$ cat config.mk
export PLATFORM = asap7
export DESIGN_NAME = operand_capture_stage
export DESIGN_NICKNAME = d
export VERILOG_FILES = /design/src/rtl/core_pkg.sv /design/src/rtl/operand_resolve.sv /design/src/rtl/operand_capture_stage.sv
export SDC_FILE = /design/constraint.sdc
export NUM_CORES = 1
export LEC_CHECK = 0
export BUFFER_PORTS_ARGS = -buffer_cell BUFx2_ASAP7_75t_R
export CAP_MARGIN = 20
export CORE_MARGIN = 2
export CORE_UTILIZATION = 45
export CORNER = WC
export CTS_BUF_LIST = BUFx16f_ASAP7_75t_R
export DETAILED_ROUTE_END_ITERATION = 8
export GPL_TIMING_DRIVEN = 0
export PLACE_DENSITY = 0.75
export SLEW_MARGIN = 20
export SYNTH_ARGS = -nofsm -noshare
export SYNTH_HDL_FRONTEND = slang
export SYNTH_HIERARCHICAL = 1
export SYNTH_MINIMUM_KEEP_SIZE = 0
export SYNTH_SLANG_ARGS = --single-unit
$ cat constraint.sdc
# times in ps, capacitances in fF
create_clock -name clk -period 560 [get_ports clk]
set_input_delay 140 -clock clk [delete_from_list [all_inputs] [get_ports clk]]
set_output_delay 140 -clock clk [all_outputs]
set_load 1 [all_outputs]
$ cat src/rtl/core_pkg.sv
// rtl/core_pkg.sv - shared core widths and operand types
package core_pkg;

    localparam int CORE_WIDTH = 32;
    localparam int CORE_ROB_W = 3;

    typedef logic [CORE_ROB_W-1:0] rob_tag_t;

    typedef struct packed {
        logic [CORE_WIDTH-1:0] value;
        logic                  ready;
        rob_tag_t              tag;
    } operand_t;

    // True when a broadcast port is active and carries the tag being waited on
    function automatic logic tag_hit(input logic valid, input rob_tag_t a, input rob_tag_t b);
        return valid && (a == b);
    endfunction

endpackage

$ cat src/rtl/operand_resolve.sv
// rtl/operand_resolve.sv - single-operand value resolver (regfile, ROB, commit, CDB)
module operand_resolve
    import core_pkg::*;
#(
    parameter int WIDTH = CORE_WIDTH,
    parameter int ROB_W = CORE_ROB_W
) (
    input  logic             busy,
    input  logic [WIDTH-1:0] reg_value,
    input  logic             rob_value_valid,
    input  logic [WIDTH-1:0] rob_value,
    input  logic [ROB_W-1:0] src_rob,
    input  logic             commit_valid,
    input  logic [ROB_W-1:0] commit_rob,
    input  logic [WIDTH-1:0] commit_value,
    input  logic             cdb_valid,
    input  logic [ROB_W-1:0] cdb_rob,
    input  logic [WIDTH-1:0] cdb_value,
    output logic [WIDTH-1:0] value,
    output logic             ready
);

    logic commit_hit;
    logic cdb_hit;

    assign commit_hit = commit_valid && (commit_rob == src_rob);
    assign cdb_hit    = cdb_valid && (cdb_rob == src_rob);

    // First source that can supply a final value wins; commit outranks CDB
    always_comb begin
        value = '0;
        ready = 1'b0;
        if (!busy) begin
            value = reg_value;
            ready = 1'b1;
        end else if (rob_value_valid) begin
            value = rob_value;
            ready = 1'b1;
        end else if (commit_hit) begin
            value = commit_value;
            ready = 1'b1;
        end else if (cdb_hit) begin
            value = cdb_value;
            ready = 1'b1;
        end
    end

endmodule

$ cat src/rtl/operand_capture_stage.sv
// rtl/operand_capture_stage.sv - registered operand capture with stall-time wakeup
module operand_capture_stage
    import core_pkg::*;
#(
    parameter int WIDTH = CORE_WIDTH,
    parameter int ROB_W = CORE_ROB_W,
    parameter int NSRC  = 2
) (
    input  logic                  clk,
    input  logic                  reset,
    input  logic                  flush,
    input  logic                  in_valid,
    output logic                  in_ready,
    input  logic                  is_jal,
    input  logic                  use_imm,
    input  logic                  branch,
    input  logic [WIDTH-1:0]      imm_ext,
    input  logic [NSRC*WIDTH-1:0] reg_value,
    input  logic [NSRC-1:0]       busy,
    input  logic [NSRC*ROB_W-1:0] src_rob,
    input  logic [NSRC*WIDTH-1:0] rob_value,
    input  logic [NSRC-1:0]       rob_value_valid,
    input  logic                  commit_valid,
    input  logic [ROB_W-1:0]      commit_rob,
    input  logic [WIDTH-1:0]      commit_value,
    input  logic                  cdb_valid,
    input  logic [ROB_W-1:0]      cdb_rob,
    input  logic [WIDTH-1:0]      cdb_value,
    output logic                  out_valid,
    input  logic                  out_ready,
    output logic [NSRC*WIDTH-1:0] op_value,
    output logic [NSRC-1:0]       op_ready,
    output logic [NSRC*ROB_W-1:0] op_rob
);

    typedef struct packed {
        logic [WIDTH-1:0] value;
        logic             ready;
        logic [ROB_W-1:0] tag;
    } slot_t;

    slot_t            op_q [NSRC];
    slot_t            op_d [NSRC];
    logic             out_valid_q;
    logic             out_valid_d;

    logic [WIDTH-1:0] ld_value [NSRC];
    logic             ld_ready [NSRC];
    logic [WIDTH-1:0] wk_value [NSRC];
    logic             wk_ready [NSRC];

    logic             load;
    logic             stall;
    logic             imm_sel;

    assign in_ready = !out_valid_q || out_ready;
    assign load     = in_valid && in_ready;
    assign stall    = out_valid_q && !out_ready;
    assign imm_sel  = use_imm && !branch;

    for (genvar i = 0; i < NSRC; i++) begin : g_src
        logic [WIDTH-1:0] raw_value;
        logic             raw_ready;

        operand_resolve #(
            .WIDTH (WIDTH),
            .ROB_W (ROB_W)
        ) u_load_resolve (
            .busy            (busy[i]),
            .reg_value       (reg_value[i*WIDTH +: WIDTH]),
            .rob_value_valid (rob_value_valid[i]),
            .rob_value       (rob_value[i*WIDTH +: WIDTH]),
            .src_rob         (src_rob[i*ROB_W +: ROB_W]),
            .commit_valid    (commit_valid),
            .commit_rob      (commit_rob),
            .commit_value    (commit_value),
            .cdb_valid       (cdb_valid),
            .cdb_rob         (cdb_rob),
            .cdb_value       (cdb_value),
            .value           (raw_value),
            .ready           (raw_ready)
        );

        // A held operand can only be woken by commit or CDB, never by regfile/ROB
        operand_resolve #(
            .WIDTH (WIDTH),
            .ROB_W (ROB_W)
        ) u_wake_resolve (
            .busy            (1'b1),
            .reg_value       ('0),
            .rob_value_valid (1'b0),
            .rob_value       ('0),
            .src_rob         (op_q[i].tag),
            .commit_valid    (commit_valid),
            .commit_rob      (commit_rob),
            .commit_value    (commit_value),
            .cdb_valid       (cdb_valid),
            .cdb_rob         (cdb_rob),
            .cdb_value       (cdb_value),
            .value           (wk_value[i]),
            .ready           (wk_ready[i])
        );

        if (i == 0) begin : g_rs1
            assign ld_value[i] = is_jal ? '0 : raw_value;
            assign ld_ready[i] = is_jal || raw_ready;
        end else if (i == 1) begin : g_rs2
            assign ld_value[i] = imm_sel ? imm_ext : raw_value;
            assign ld_ready[i] = imm_sel || raw_ready;
        end else begin : g_rsn
            assign ld_value[i] = raw_value;
            assign ld_ready[i] = raw_ready;
        end

        assign op_value[i*WIDTH +: WIDTH] = op_q[i].value;
        assign op_ready[i]                = op_q[i].ready;
        assign op_rob[i*ROB_W +: ROB_W]   = op_q[i].tag;
    end

    assign out_valid = out_valid_q;

    // Next state: flush beats load, load beats wakeup, a departing entry just drops valid
    always_comb begin
        out_valid_d = out_valid_q;
        for (int i = 0; i < NSRC; i++) begin
            op_d[i] = op_q[i];
        end
        if (flush) begin
            out_valid_d = 1'b0;
        end else if (load) begin
            out_valid_d = 1'b1;
            for (int i = 0; i < NSRC; i++) begin
                op_d[i].value = ld_value[i];
                op_d[i].ready = ld_ready[i];
                op_d[i].tag   = src_rob[i*ROB_W +: ROB_W];
            end
        end else if (stall) begin
            for (int i = 0; i < NSRC; i++) begin
                if (!op_q[i].ready && wk_ready[i]) begin
                    op_d[i].value = wk_value[i];
                    op_d[i].ready = 1'b1;
                end
            end
        end else if (out_valid_q) begin
            out_valid_d = 1'b0;
        end
    end

    // Output register with synchronous reset
    always_ff @(posedge clk) begin
        if (reset) begin
            out_valid_q <= 1'b0;
            for (int i = 0; i < NSRC; i++) begin
                op_q[i] <= '0;
            end
        end else begin
            out_valid_q <= out_valid_d;
            for (int i = 0; i < NSRC; i++) begin
                op_q[i] <= op_d[i];
            end
        end
    end

endmodule

# After elaboration in Yosys (flattened, before gate mapping)
# Memories as Yosys holds them, arrays and structs flattened.
# Index checks and enable logic that the tools add are counted.
[totals]
input_bits = 250
output_inout_bits = 74
memories = 1
mem_bits_rw = 72
wordCells = 77
reg_bits = 1
[classes]
bitwise_logic = 2
n_reduce_logical = 22
mux = 42
eq_ne = 9
[memory_table]
columns = ["name", "words", "width", "read_ports", "rd_clocked_by_memory_dff", "wr", "line", "rtl"]
rows = [
  ["op_q", 2, 36, 2, 0, 2, "operand_capture_stage.sv:42", "slot_t op_q [NSRC];"],
]
[ops]
columns = ["op", "count"]
rows = [
  ["32-bit two-way mux", 14],
  ["33-bit two-way mux", 6],
  ["36-bit two-way mux", 2],
  ["72-bit two-way mux", 1],
  ["3-bit equality test", 8],
  ["1-bit two-way mux", 17],
  ["1-bit logical AND", 13],
  ["3-bit two-way mux", 2],
  ["1-bit zero test", 5],
  ["1-bit logical OR", 3],
  ["2-bit != test, second input constant", 1],
  ["1-bit bitwise OR", 2],
  ["2-bit OR reduction", 1],
]

# Longest topological paths before layout
# Gate-level depths: netlist of run 1.
# An unclocked memory read counts as a cell.
[depth]
ltp_word = 11
depth_mapped = 11
ltp_nobuf = 8

# By module
# Netlist of run 1, hierarchy kept.
[by_module_without_submodules]
columns = ["mod", "seq_area_each_um2", "n_inst", "area_per_inst_um2", "cells_each"]
rows = [
  ["operand_capture_stage", 21.287, 1, 69.328, 596],
  ["operand_resolve", 0.000, 4, 15.309, 132],
]

# Worst setup path after synthesis of run 1
# OpenSTA, ideal clock, no wires.
[synth_path]
path_kind = "input to register"
from = "input commit_rob[1]"
to = "memory op_q[0][40] (netlist name)"
setup_slack_ps = -32.6
n_path_buf = 3
t_required_ps = 532.7
t_arrival_ps = 565.3
path_stages = 10
setup_ps = 27.3
path_cell_list = "XNOR2x2 AND4x2 BUFx3 OR3x1 INVx8 OR3x1 AOI211x1 BUFx6f AO32x1 BUFx3"
[synth_rtl]
columns = ["element", "line", "rtl"]
rows = [
  ["start, declared", "operand_capture_stage.sv:24", "input logic [ROB_W-1:0] commit_rob,"],
  ["end, declared", "operand_capture_stage.sv:42", ""],
]

==> results of run 1 <==
synth_stat cells:
cell        n
NAND2x1    10
AOI22x1    16
XOR2x2      4
AOI21x1     1
AND2x2     16
TIELOx1     1
AND3x1    178
XOR2x1      8
OR4x1      17
OR4x2       4
BUFx3      50
XNOR2x2     4
BUFx2      89
BUFx4f      2
INVx8       1
OR3x1      37
AO32x1     32
AND4x2      8
OA211x2    24
AO21x1    135
OAI21x1     1
INVx1      86
OA21x2     50
OA222x2   128
NOR2x1     32
XNOR2x1    20
NOR2x2      2
OR2x2      32
DFFHQNx1   73
AOI211x1   18
BUFx6f     43
INVx3       1
TIEHIx1     1
layout make-up:
class                      count  area (um^2)
sequential                    73         21.3
multi-input combinational    777         87.9
tie                          134         5.86
clock buffer                  10         3.21
fill                        1721          115
buffer                       184         17.5
inverter                      88         4.07
clock inverter                 6        0.481
tap                          124         3.62
timing repair buffer         335         24.6
what timing repair did:
item                                    in CTS  in global routing
pin swaps                                    3                  3
setup buffers                                6                 10
gates resized for setup                     15                  3
hold buffers                                 0                  0
endpoints found under the setup margin      60                 34
cell usage in the layout, fill, tap and decap left out:
| cell | n |
|---|---|
| BUFx2 | 416 |
| AND3x1 | 178 |
| AO21x1 | 134 |
| TIELOx1 | 132 |
| OA222x2 | 128 |
| INVx1 | 81 |
| DFFHQNx1 | 73 |
| BUFx3 | 53 |
| OA21x2 | 50 |
| BUFx6f | 45 |
| OR3x1 | 37 |
| OR2x2 | 32 |
| NOR2x1 | 32 |
| AO32x1 | 32 |
| OA211x2 | 24 |
| XNOR2x1 | 20 |
| AOI211x1 | 18 |
| OR4x1 | 17 |
| AOI22x1 | 16 |
| AND2x2 | 16 |
| NAND2x1 | 10 |
| BUFx16f | 10 |
| XOR2x1 | 8 |
| AND4x2 | 8 |
| INVx2 | 7 |
| BUFx4f | 5 |
| XOR2x2 | 4 |
| OR4x2 | 4 |
| XNOR2x2 | 4 |
| INVx3 | 3 |
| NOR2x2 | 2 |
| INVx6 | 2 |
| TIEHIx1 | 2 |
| OAI21x1 | 1 |
| INVx8 | 1 |
| AO21x2 | 1 |
| AOI21x1 | 1 |
through the flow:
stage	setup WS, ps	area [um^2]	hold WS (ps)	std cells
floorplan	-22.5	136	82.6	1256
global placement	-163	163	85.4	1699
detailed placement	-166	163	87.8	1699
CTS	2.71	168	88.9	1721
global route	0.00683	168	96.6	1731
finish	4.58	168	88.9	1731
final timing paths:
| kind | start | endpoint | cells past startpoint |
|---|---|---|---|
| worst max-delay path | commit_rob[0] | op_q[0][27]$_SDFFE_PP0P_ | 10 |
| worst min-delay path | op_q[0][39]$_SDFFE_PP0P_ | op_q[0][39]$_SDFFE_PP0P_ | 1 |
| worst max register to register | op_q[0][1]$_SDFFE_PP0P_ | op_q[0][17]$_SDFFE_PP0P_ | 11 |
| worst min register to register | op_q[0][39]$_SDFFE_PP0P_ | op_q[0][39]$_SDFFE_PP0P_ | 1 |
worst register-to-register path: stages (launching register included):
cell and delay [ps]:
DFFHQNx1 78, INVx2 33, XNOR2x2 61, AND4x2 33, BUFx3 37, BUFx3 43, AO21x1 37, OA222x2 46
AND2x2 32, OR4x1 58, OA211x2 55, BUFx2 30
kinds of logic after synthesis:
logic type | synth area share (%)
XOR/XNOR | 4.73
buffers and inverters | 16.3
flip-flops | 16.3
AO/OA/AOI/OAI | 39.5
AND/OR/NAND/NOR | 23.1
other | 0.0670
registers in the layout (all words and copies together), names as in the netlist:
register   count
op_q          72
out_valid      1
per-layer routing:
metal	routed length, um	up-vias	share of wire [%]
M6	0	0	0
M5	437	2	8.6
M4	790	261	16
M7	0	-	0
M3	2160	1419	43
M2	1680	7073	33
M1	-	5066	-
power groups by stage:
stage | Sequential [mW] | Combinational, mW | Clock (mW)
2_1_floorplan | 0.143 | 0.157 | 0
3_3_place_gp | 0.143 | 0.217 | 0
3_5_place_dp | 0.143 | 0.219 | 0
4_1_cts | 0.140 | 0.220 | 0.160
5_1_grt | 0.141 | 0.233 | 0.164
6_report | 0.140 | 0.225 | 0.159
==> reports/results.ini, run 1 <==
[setup_path]
end_kind = flip-flop
crit_path_max_incr_delay_ps = 94
slowest_stage = OR4x2
cp.required_ps = 619
cp_cell_sequence = BUFx4f, XOR2x1, OR4x2, BUFx6f, AND3x1, OA222x2, AND2x2, OR4x1, OA211x2, BUFx6f
crit_type = primary input to flip-flop
critical_path_arrival_ps = 614
crit_family = simple AND/OR/NAND/NOR gates
ff2ff_setup_slack_ps = 12
cp.buffers_inverters = 3
cp_max_fo = 10
startpoint_type = primary input
cp_common_cell = BUFx6f

[global_route]
overflow = 0
top_usage_layer = M2
grt_pass1_vias = 12300
grt_pass1_wl_um = 7210
m3_usage_pct = 24.0
grtUsagem2_pct = 28.5
grt_max_degree = 14
grt_usage_pct = 13.2
use_m4_pct = 6.01

[logic_synthesis]
ys_seq_elements = 73
yosys_warnings = 36
ys_types = 33
yosysTopAreaCell = OA222x2
syn_area_um2 = 131
synth_top_area_share_pct = 17.2
synth.top_cells.by_area = OA222x2 17%, DFFHQNx1 16%, AND3x1 12%, AO21x1 9.0%, BUFx2 5.0%
yosysSeqAreaShare_pct = 16.3
netlist_instances = 1124
syn_area_per_cell_um2 = 0.116

[power]
cellPowerDensity_nw_per_um2 = 3110
pwr-share-seq_pct = 26.8
netSwitchingPower_mw = 0.164
p_sw_share_pct = 31.3
p_leak_nw = 2130
intPower_mw = 0.358
power_frac_comb_pct = 42.9
peakVddDrop_uv = 1980
fin_total_pwr_mw = 0.524
power_frac_clock_pct = 30.3

[cts]
cts_tree = built
cts_root_buf = BUFx16f
h-tree-depth = 3
cts_buffers = 9
path_clk_slew_ps = 16
clkSinkCount = 73
cts.path.max_buffers = 2
insertion_delay_ps = 70

[timing]
slew_violations = 0
fin_crit_sh_pct = 99.2
hold_violations = 0
finalCriticalPeriod_ps = 555
worst_pin_slew_ps = 127
fmaxAchievable_mhz = 1800
finalSetupTns_ps = 0
fin_skew_ps = 6.37
rsz0062_at_grt = no
setup_viol = 0
slew_headroom_pct = 60.2

[route]
drtPass1Iterations = 4
vias_per_cell = 7.98
drt_wl_total_um = 5080
wire_per_inst_um = 2.93
drt_iter0_drc = 348
drc_errors = 0
final_antenna_net_count = 0
vias = 13800

[flow_run]
maxCapViolations = 0

[die]
ios = 324
die_area_um2 = 442
die_w_um = 21.0
die_height_um = 21.0
rows = 62
coreArea_um2 = 284
start_util_pct = 46.0

[hold_path]
hold_class = flip-flop to flip-flop

[placement]
port_buffers = 319
hpwl_um = 4100
finalWeightedCongestion = 0.612

[status]
outcome = completed

[layout]
num-nets-final = 1852
drive_gt1_share_pct = 50.7
antenna_cells = 0
area_growth_pct = 29.0
fin_util_pct = 59.4

No activity file was read; power rests on OpenSTA's default activity.
==> run 2, diff against run 1 <==
--- a/config.mk
+++ b/config.mk
@@ -7,6 +7,7 @@
 export LEC_CHECK = 0
 export BUFFER_PORTS_ARGS = -buffer_cell BUFx2_ASAP7_75t_R
 export CAP_MARGIN = 20
+export CORE_ASPECT_RATIO = 1.5
 export CORE_MARGIN = 2
 export CORE_UTILIZATION = 45
 export CORNER = WC
==> run 2 against run 1 <==
Global-route usage increased by 0.12 points; critical path depth increased by 2; hold slack got worse by 2.3 ps; power is 1.4% lower; clock skew down 1.1 ps; first-iteration DRC count decreased by 3.7%; clock power shrank 5%.
==> reports/results.ini, run 2 (synthesis results as in run 1) <==
[status]
outcome = completed

[cts]
cts_hold_buf = 0  ; unchanged
h-tree-depth = 3  ; unchanged
cts_tree = built
cts_buffers = 9  ; unchanged
cts.path.max_buffers = 2  ; unchanged
cts_root_buf = BUFx16f
path_clk_slew_ps = 16  ; about the same
insertion_delay_ps = 68  ; -2 ps
clkSinkCount = 73  ; unchanged

[timing]
finalSetupTns_ps = 0  ; unchanged
fin_crit_sh_pct = 98.8  ; -0.36 points
slew_headroom_pct = 61.2  ; +1.1 points
setup_viol = 0  ; unchanged
worst_pin_slew_ps = 124  ; -3.36 ps
rsz0062_at_grt = no
slew_violations = 0  ; unchanged
fin_skew_ps = 5.25  ; -1.12 ps
fmaxAchievable_mhz = 1810  ; +0.36%
hold_violations = 0  ; unchanged
finalCriticalPeriod_ps = 553  ; -2.02 ps

[layout]
top_register = op_q
layout_common_cells = 416 x BUFx2, 178 x AND3x1, 134 x AO21x1, 132 x TIELOx1, 128 x OA222x2
layout_commonest_cell = BUFx2
largest_reg_flops = 72  ; unchanged
multi_input_area_um2 = 87.9  ; unchanged
num-nets-final = 1854  ; +0.11%
antenna_cells = 0  ; unchanged
instances_no_fill = 1759  ; +1.6%
regArea_um2 = 21.3  ; unchanged
nFillCells = 1782  ; +3.5%
drive_gt1_share_pct = 50.7  ; unchanged
area_growth_pct = 29.6

[setup_path]
r2r_start = op_q[0][0]$_SDFFE_PP0P_
end_kind = flip-flop
critical_path_arrival_ps = 600  ; -15 ps
cp.required_ps = 606  ; -13 ps
rr_worst_depth = 11  ; unchanged
crit_type = primary input to flip-flop
startpoint_type = primary input
slowest_stage = AND4x2
ff2ff_setup_slack_ps = 9  ; -3 ps
cp.buffers_inverters = 6  ; +3
cp_max_fo = 10  ; unchanged
crit_family = buffers and inverters
worstReg2RegEnd = op_q[0][10]$_SDFFE_PP0P_
cp_cell_sequence = BUFx4f, XNOR2x1, AND4x2, BUFx6f, OR3x1, INVx8, OR3x1, AOI211x1, BUFx3, BUFx6f, AO32x1, BUFx3
crit_path_max_incr_delay_ps = 64  ; -30 ps

[global_route]
grt_pass1_wl_um = 7340  ; +1.8%
grt_pass1_vias = 12700  ; +3.2%
grt_max_degree = 12  ; -2
grt_usage_pct = 13.4  ; +0.12 points
overflow = 0  ; unchanged

[route]
drt_wl_total_um = 5160  ; +1.6%
vias = 13900  ; +0.36%
drtPass1Iterations = 5  ; +1
final_antenna_net_count = 0  ; unchanged
drc_errors = 0  ; unchanged
drt_iter0_drc = 335  ; -3.7%
wire_per_inst_um = 2.93  ; about the same
vias_per_cell = 7.89  ; -1.2%

[placement]
place_inst = 1727  ; +1.6%
finalWeightedCongestion = 0.611  ; -0.21%
hpwl_um = 4170  ; +1.6%
port_buffers = 319  ; unchanged

[die]
coreArea_um2 = 284  ; about the same
start_util_pct = 46.0  ; about the same
ios = 324  ; unchanged
die_w_um = 17.9  ; -15%
die_area_um2 = 445  ; +0.63%
rows = 76  ; +23%
die_height_um = 24.9  ; +18%

[power]
peakVddDrop_uv = 1760  ; -11%
fin_total_pwr_mw = 0.517  ; -1.4%
p_leak_nw = 2130  ; about the same
cellPowerDensity_nw_per_um2 = 3050  ; -1.8%

[hold_path]
hold_path_end = op_q[0][39]$_SDFFE_PP0P_
holdPathStages = 1  ; unchanged
hold_class = flip-flop to flip-flop
min-delay-start = op_q[0][39]$_SDFFE_PP0P_

[flow_run]
maxCapViolations = 0  ; unchanged

-- run 2: cell types whose count changed in the layout (fill, tap and decap cells not counted), sizes merged --
cell	previous run	this run
BUF	529	531
INV	94	92
-- run 2: how the worst max path moves through the flow --
stage	from	end	cells past startpoint
after global placement	commit_rob[2]	op_q[0][44]$_SDFFE_PP0P_	11
after detailed placement	commit_rob[0]	op_q[0][66]$_SDFFE_PP0P_	11
after CTS	cdb_rob[1]	op_q[0][44]$_SDFFE_PP0P_	11
after global routing	op_q[0][0]$_SDFFE_PP0P_	op_q[0][6]$_SDFFE_PP0P_	11
final	commit_rob[2]	op_q[0][55]$_SDFFE_PP0P_	12
after floorplan	commit_rob[1]	op_q[0][40]$_SDFFE_PP0P_	10
-- run 2: worst register-to-register path, stage by stage (launching register included) --
cell      delay, ps
DFFHQNx1         80
INVx2            36
XNOR2x1          41
AND4x2           60
BUFx6f           37
OR3x1            30
NAND2x1          14
OA21x2           55
BUFx6f           43
OR4x1            64
OA211x2          60
BUFx6f           27
-- run 2: where the power goes --
group          leakage (nW)  switching [mW]  internal, mW  total [mW]
clock network          73.2          0.0541        0.0967       0.151
logic                  1860           0.100         0.124       0.226
registers               198         0.00480         0.135       0.140
total                  2130           0.159         0.356       0.517
-- run 2: layout make-up --
| type | instances | area share, % |
|---|---|---|
| multi-input combinational | 777 | 51.9 |
| timing repair buffer | 337 | 14.7 |
| sequential | 73 | 12.6 |
| tie | 134 | 3.46 |
| tap | 152 | 2.62 |
| clock buffer | 10 | 1.90 |
| inverter | 88 | 2.40 |
| clock inverter | 4 | 0.129 |
| buffer | 184 | 10.3 |
-- run 2: layer usage --
metal	GRT usage (%)	routed length (um)	vias to the layer above
M2	25.3	1580	7222
M6	0	0	2
M3	27.1	2440	1317
M4	6.11	727	259
M5	6.66	401	2
M7	0.139	6	-
M1	-	-	5069
-- run 2: timing repair --
item / CTS / global route
setup buffers: 10 / 8
gates resized for setup: 16 / 5
pin swaps: 3 / 1
setup endpoints to repair: 60 / 37
-- run 2: metrics by stage --
step	utilization (%)	setup slack (ps)	instance area, um^2	hold WS, ps
after detailed placement	57.8	-175	164	85.1
after floorplan	-	-22.5	136	82.6
after global placement	57.8	-173	164	85.7
after global routing	59.7	0.527	169	89.8
final	59.7	6.60	169	86.6
after CTS	59.4	0.591	169	86.8
==> run 3, diff against run 2 <==
--- a/config.mk
+++ b/config.mk
@@ -7,7 +7,7 @@
 export LEC_CHECK = 0
 export BUFFER_PORTS_ARGS = -buffer_cell BUFx2_ASAP7_75t_R
 export CAP_MARGIN = 20
-export CORE_ASPECT_RATIO = 1.5
+export CORE_ASPECT_RATIO = 0.8
 export CORE_MARGIN = 2
 export CORE_UTILIZATION = 45
 export CORNER = WC
==> run 3 against run 2 <==
Wire length up 0.78%; first-iteration DRC count is 2.4% lower; flip-flop and latch count unchanged; critical path depth decreased by 2; count of clock-buffer cells in the layout unchanged; sequential share of layout area barely moved; global-route usage grew 0.076 points; final cell count down 2.2%; clock power up 9%; critical path type unchanged.
==> reports/results.ini, run 3 (synthesis results as in run 1) <==
[layout]
antenna_cells = 0  ; unchanged
drive_gt1_share_pct = 50.9  ; +0.18 points
multi_input_area_um2 = 87.9  ; unchanged
layout_common_cells = 417 x BUFx2, 178 x AND3x1, 134 x AO21x1, 132 x TIELOx1, 128 x OA222x2
top_register = op_q
nFillCells = 1718  ; -3.6%
regArea_um2 = 21.3  ; unchanged
layout_commonest_cell = BUFx2
num-nets-final = 1856  ; +0.11%
final_area_um2 = 169  ; -0.29%
area_growth_pct = 29.2
largest_reg_flops = 72  ; unchanged
fin_util_pct = 60.0  ; +0.29 points
instances_no_fill = 1721  ; -2.2%

[route]
final_antenna_net_count = 0  ; unchanged
drc_errors = 0  ; unchanged
route.m4.wl_um = 826  ; +14%
drt_iter0_drc = 327  ; -2.4%
wl_m2_um = 1850  ; +18%
wl_m3_um = 2110  ; -14%
wire_per_inst_um = 3.02  ; +3.0%
drtPass1Iterations = 4  ; -1
vias = 14200  ; +2.3%
vias_per_cell = 8.25  ; +4.6%
drt_wl_total_um = 5200  ; +0.78%

[global_route]
grt_pass1_vias = 12400  ; -2.4%
overflow = 0  ; unchanged
grt_max_degree = 15  ; +3
grt_pass1_wl_um = 7410  ; +1.0%
grt_usage_pct = 13.4  ; +0.076 points

[power]
power_frac_clock_pct = 31.0  ; +1.8 points
p_leak_nw = 2140  ; +0.58%
netSwitchingPower_mw = 0.170  ; +6.7%
peakVddDrop_uv = 2060  ; +17%
intPower_mw = 0.360  ; +1.1%
pwr-share-seq_pct = 26.4  ; -0.7 points
p_sw_share_pct = 31.9  ; +1.2 points
power_frac_comb_pct = 42.6  ; -1.1 points
cellPowerDensity_nw_per_um2 = 3150  ; +3.1%

[timing]
slew_headroom_pct = 58.7  ; -2.6 points
hold_violations = 0  ; unchanged
fmaxAchievable_mhz = 1800  ; -0.64%
rsz0062_at_grt = yes
fin_crit_sh_pct = 99.5  ; +0.64 points
worst_pin_slew_ps = 132  ; +8.18 ps
worst_slack_ps = 3.04  ; -3.56 ps
fin_skew_ps = 5.07  ; -0.176 ps
finalCriticalPeriod_ps = 557  ; +3.56 ps
slew_violations = 0  ; unchanged
setup_viol = 0  ; unchanged

[setup_path]
cp_cell_sequence = BUFx4f, XOR2x1, OR4x2, BUFx6f, AND3x1, OA222x2, AND2x2, OR4x1, OA211x2, BUFx6f
slowest_stage = OR4x2
cp_max_fo = 10  ; unchanged
critical_path_arrival_ps = 617  ; +17 ps
cp_common_cell = BUFx6f
crit_type = primary input to flip-flop
cp.buffers_inverters = 3  ; -3
end_kind = flip-flop
cp.required_ps = 620  ; +14 ps
crit_path_max_incr_delay_ps = 95  ; +31 ps
crit_family = simple AND/OR/NAND/NOR gates
startpoint_type = primary input

[flow_run]
maxCapViolations = 0  ; unchanged

[cts]
insertion_delay_ps = 68  ; about the same
cts.path.max_buffers = 2  ; unchanged
path_clk_slew_ps = 17  ; about the same
cts_hold_buf = 0  ; unchanged
h-tree-depth = 3  ; unchanged
clkSinkCount = 73  ; unchanged
cts_tree = built
cts_buffers = 9  ; unchanged
cts_root_buf = BUFx16f

[placement]
finalWeightedCongestion = 0.618  ; +1.1%
port_buffers = 319  ; unchanged
pre_cts_ws_ps = -165  ; +10.1 ps
place_area_um2 = 163  ; -0.75%
place_inst = 1685  ; -2.4%
hpwl_um = 4190  ; +0.44%

[die]
ios = 324  ; unchanged
rows = 55  ; -28%
die_area_um2 = 443  ; -0.43%
coreArea_um2 = 281  ; -0.78%
die_w_um = 23.0  ; +29%
die_height_um = 19.2  ; -23%
start_util_pct = 46.4  ; +0.36 points

[status]
outcome = completed

[hold_path]
hold_class = flip-flop to flip-flop

[run 3: through the flow]
step / power [mW] / hold slack, ps / setup TNS [ps]
after floorplan: 0.299 / 82.6 / -671
after global placement: 0.361 / 85.1 / -7981
after detailed placement: 0.362 / 90.2 / -8096
after CTS: 0.527 / 90.5 / 0
after global routing: 0.545 / 96.4 / -11.9
final: 0.532 / 90.8 / 0
[run 3: repair_timing]
item,in CTS,in global routing
setup buffers,8,12
pin swaps,4,3
cloned,0,0
resized for setup,15,4
endpoints found under the setup margin,60,46
endpoints found under the hold margin,0,0
[run 3: final timing paths]
check                                   to                startpoint  depth (start not counted)  slack [ps]
hold reg to reg   op_q[0][39]$_SDFFE_PP0P_  op_q[0][39]$_SDFFE_PP0P_                          1          91
setup reg to reg  op_q[0][30]$_SDFFE_PP0P_   op_q[0][1]$_SDFFE_PP0P_                         10           7
hold / removal    op_q[0][39]$_SDFFE_PP0P_  op_q[0][39]$_SDFFE_PP0P_                          1          91
setup / recovery  op_q[0][30]$_SDFFE_PP0P_             commit_rob[0]                         10           3
[run 3: final cells by class]
class,count,area share [%]
clock inverters,6,0.467
multi-input cells,777,52.1
tie cells,134,3.47
plain buffers,184,10.4
inverters,88,2.41
repair buffers,339,14.8
clock buffers,10,1.90
well taps,110,1.90
flip-flops and latches,73,12.6
[run 3: per-layer routing]
metal	vias up	track usage [%]	share of wire, %
M4	271	6.29	16
M6	0	0	0
M1	5076	-	-
M7	-	0	0
M5	10	5.98	7.7
M2	7349	30.8	36
M3	1484	23.2	41
[run 3: power groups by stage]
| stage | Sequential (mW) | Clock [mW] | Combinational [mW] |
|---|---|---|---|
| 5_1_grt | 0.141 | 0.170 | 0.235 |
| 6_report | 0.140 | 0.165 | 0.227 |
| 3_5_place_dp | 0.143 | 0 | 0.219 |
| 4_1_cts | 0.140 | 0.165 | 0.221 |
| 2_1_floorplan | 0.143 | 0 | 0.157 |
| 3_3_place_gp | 0.143 | 0 | 0.218 |
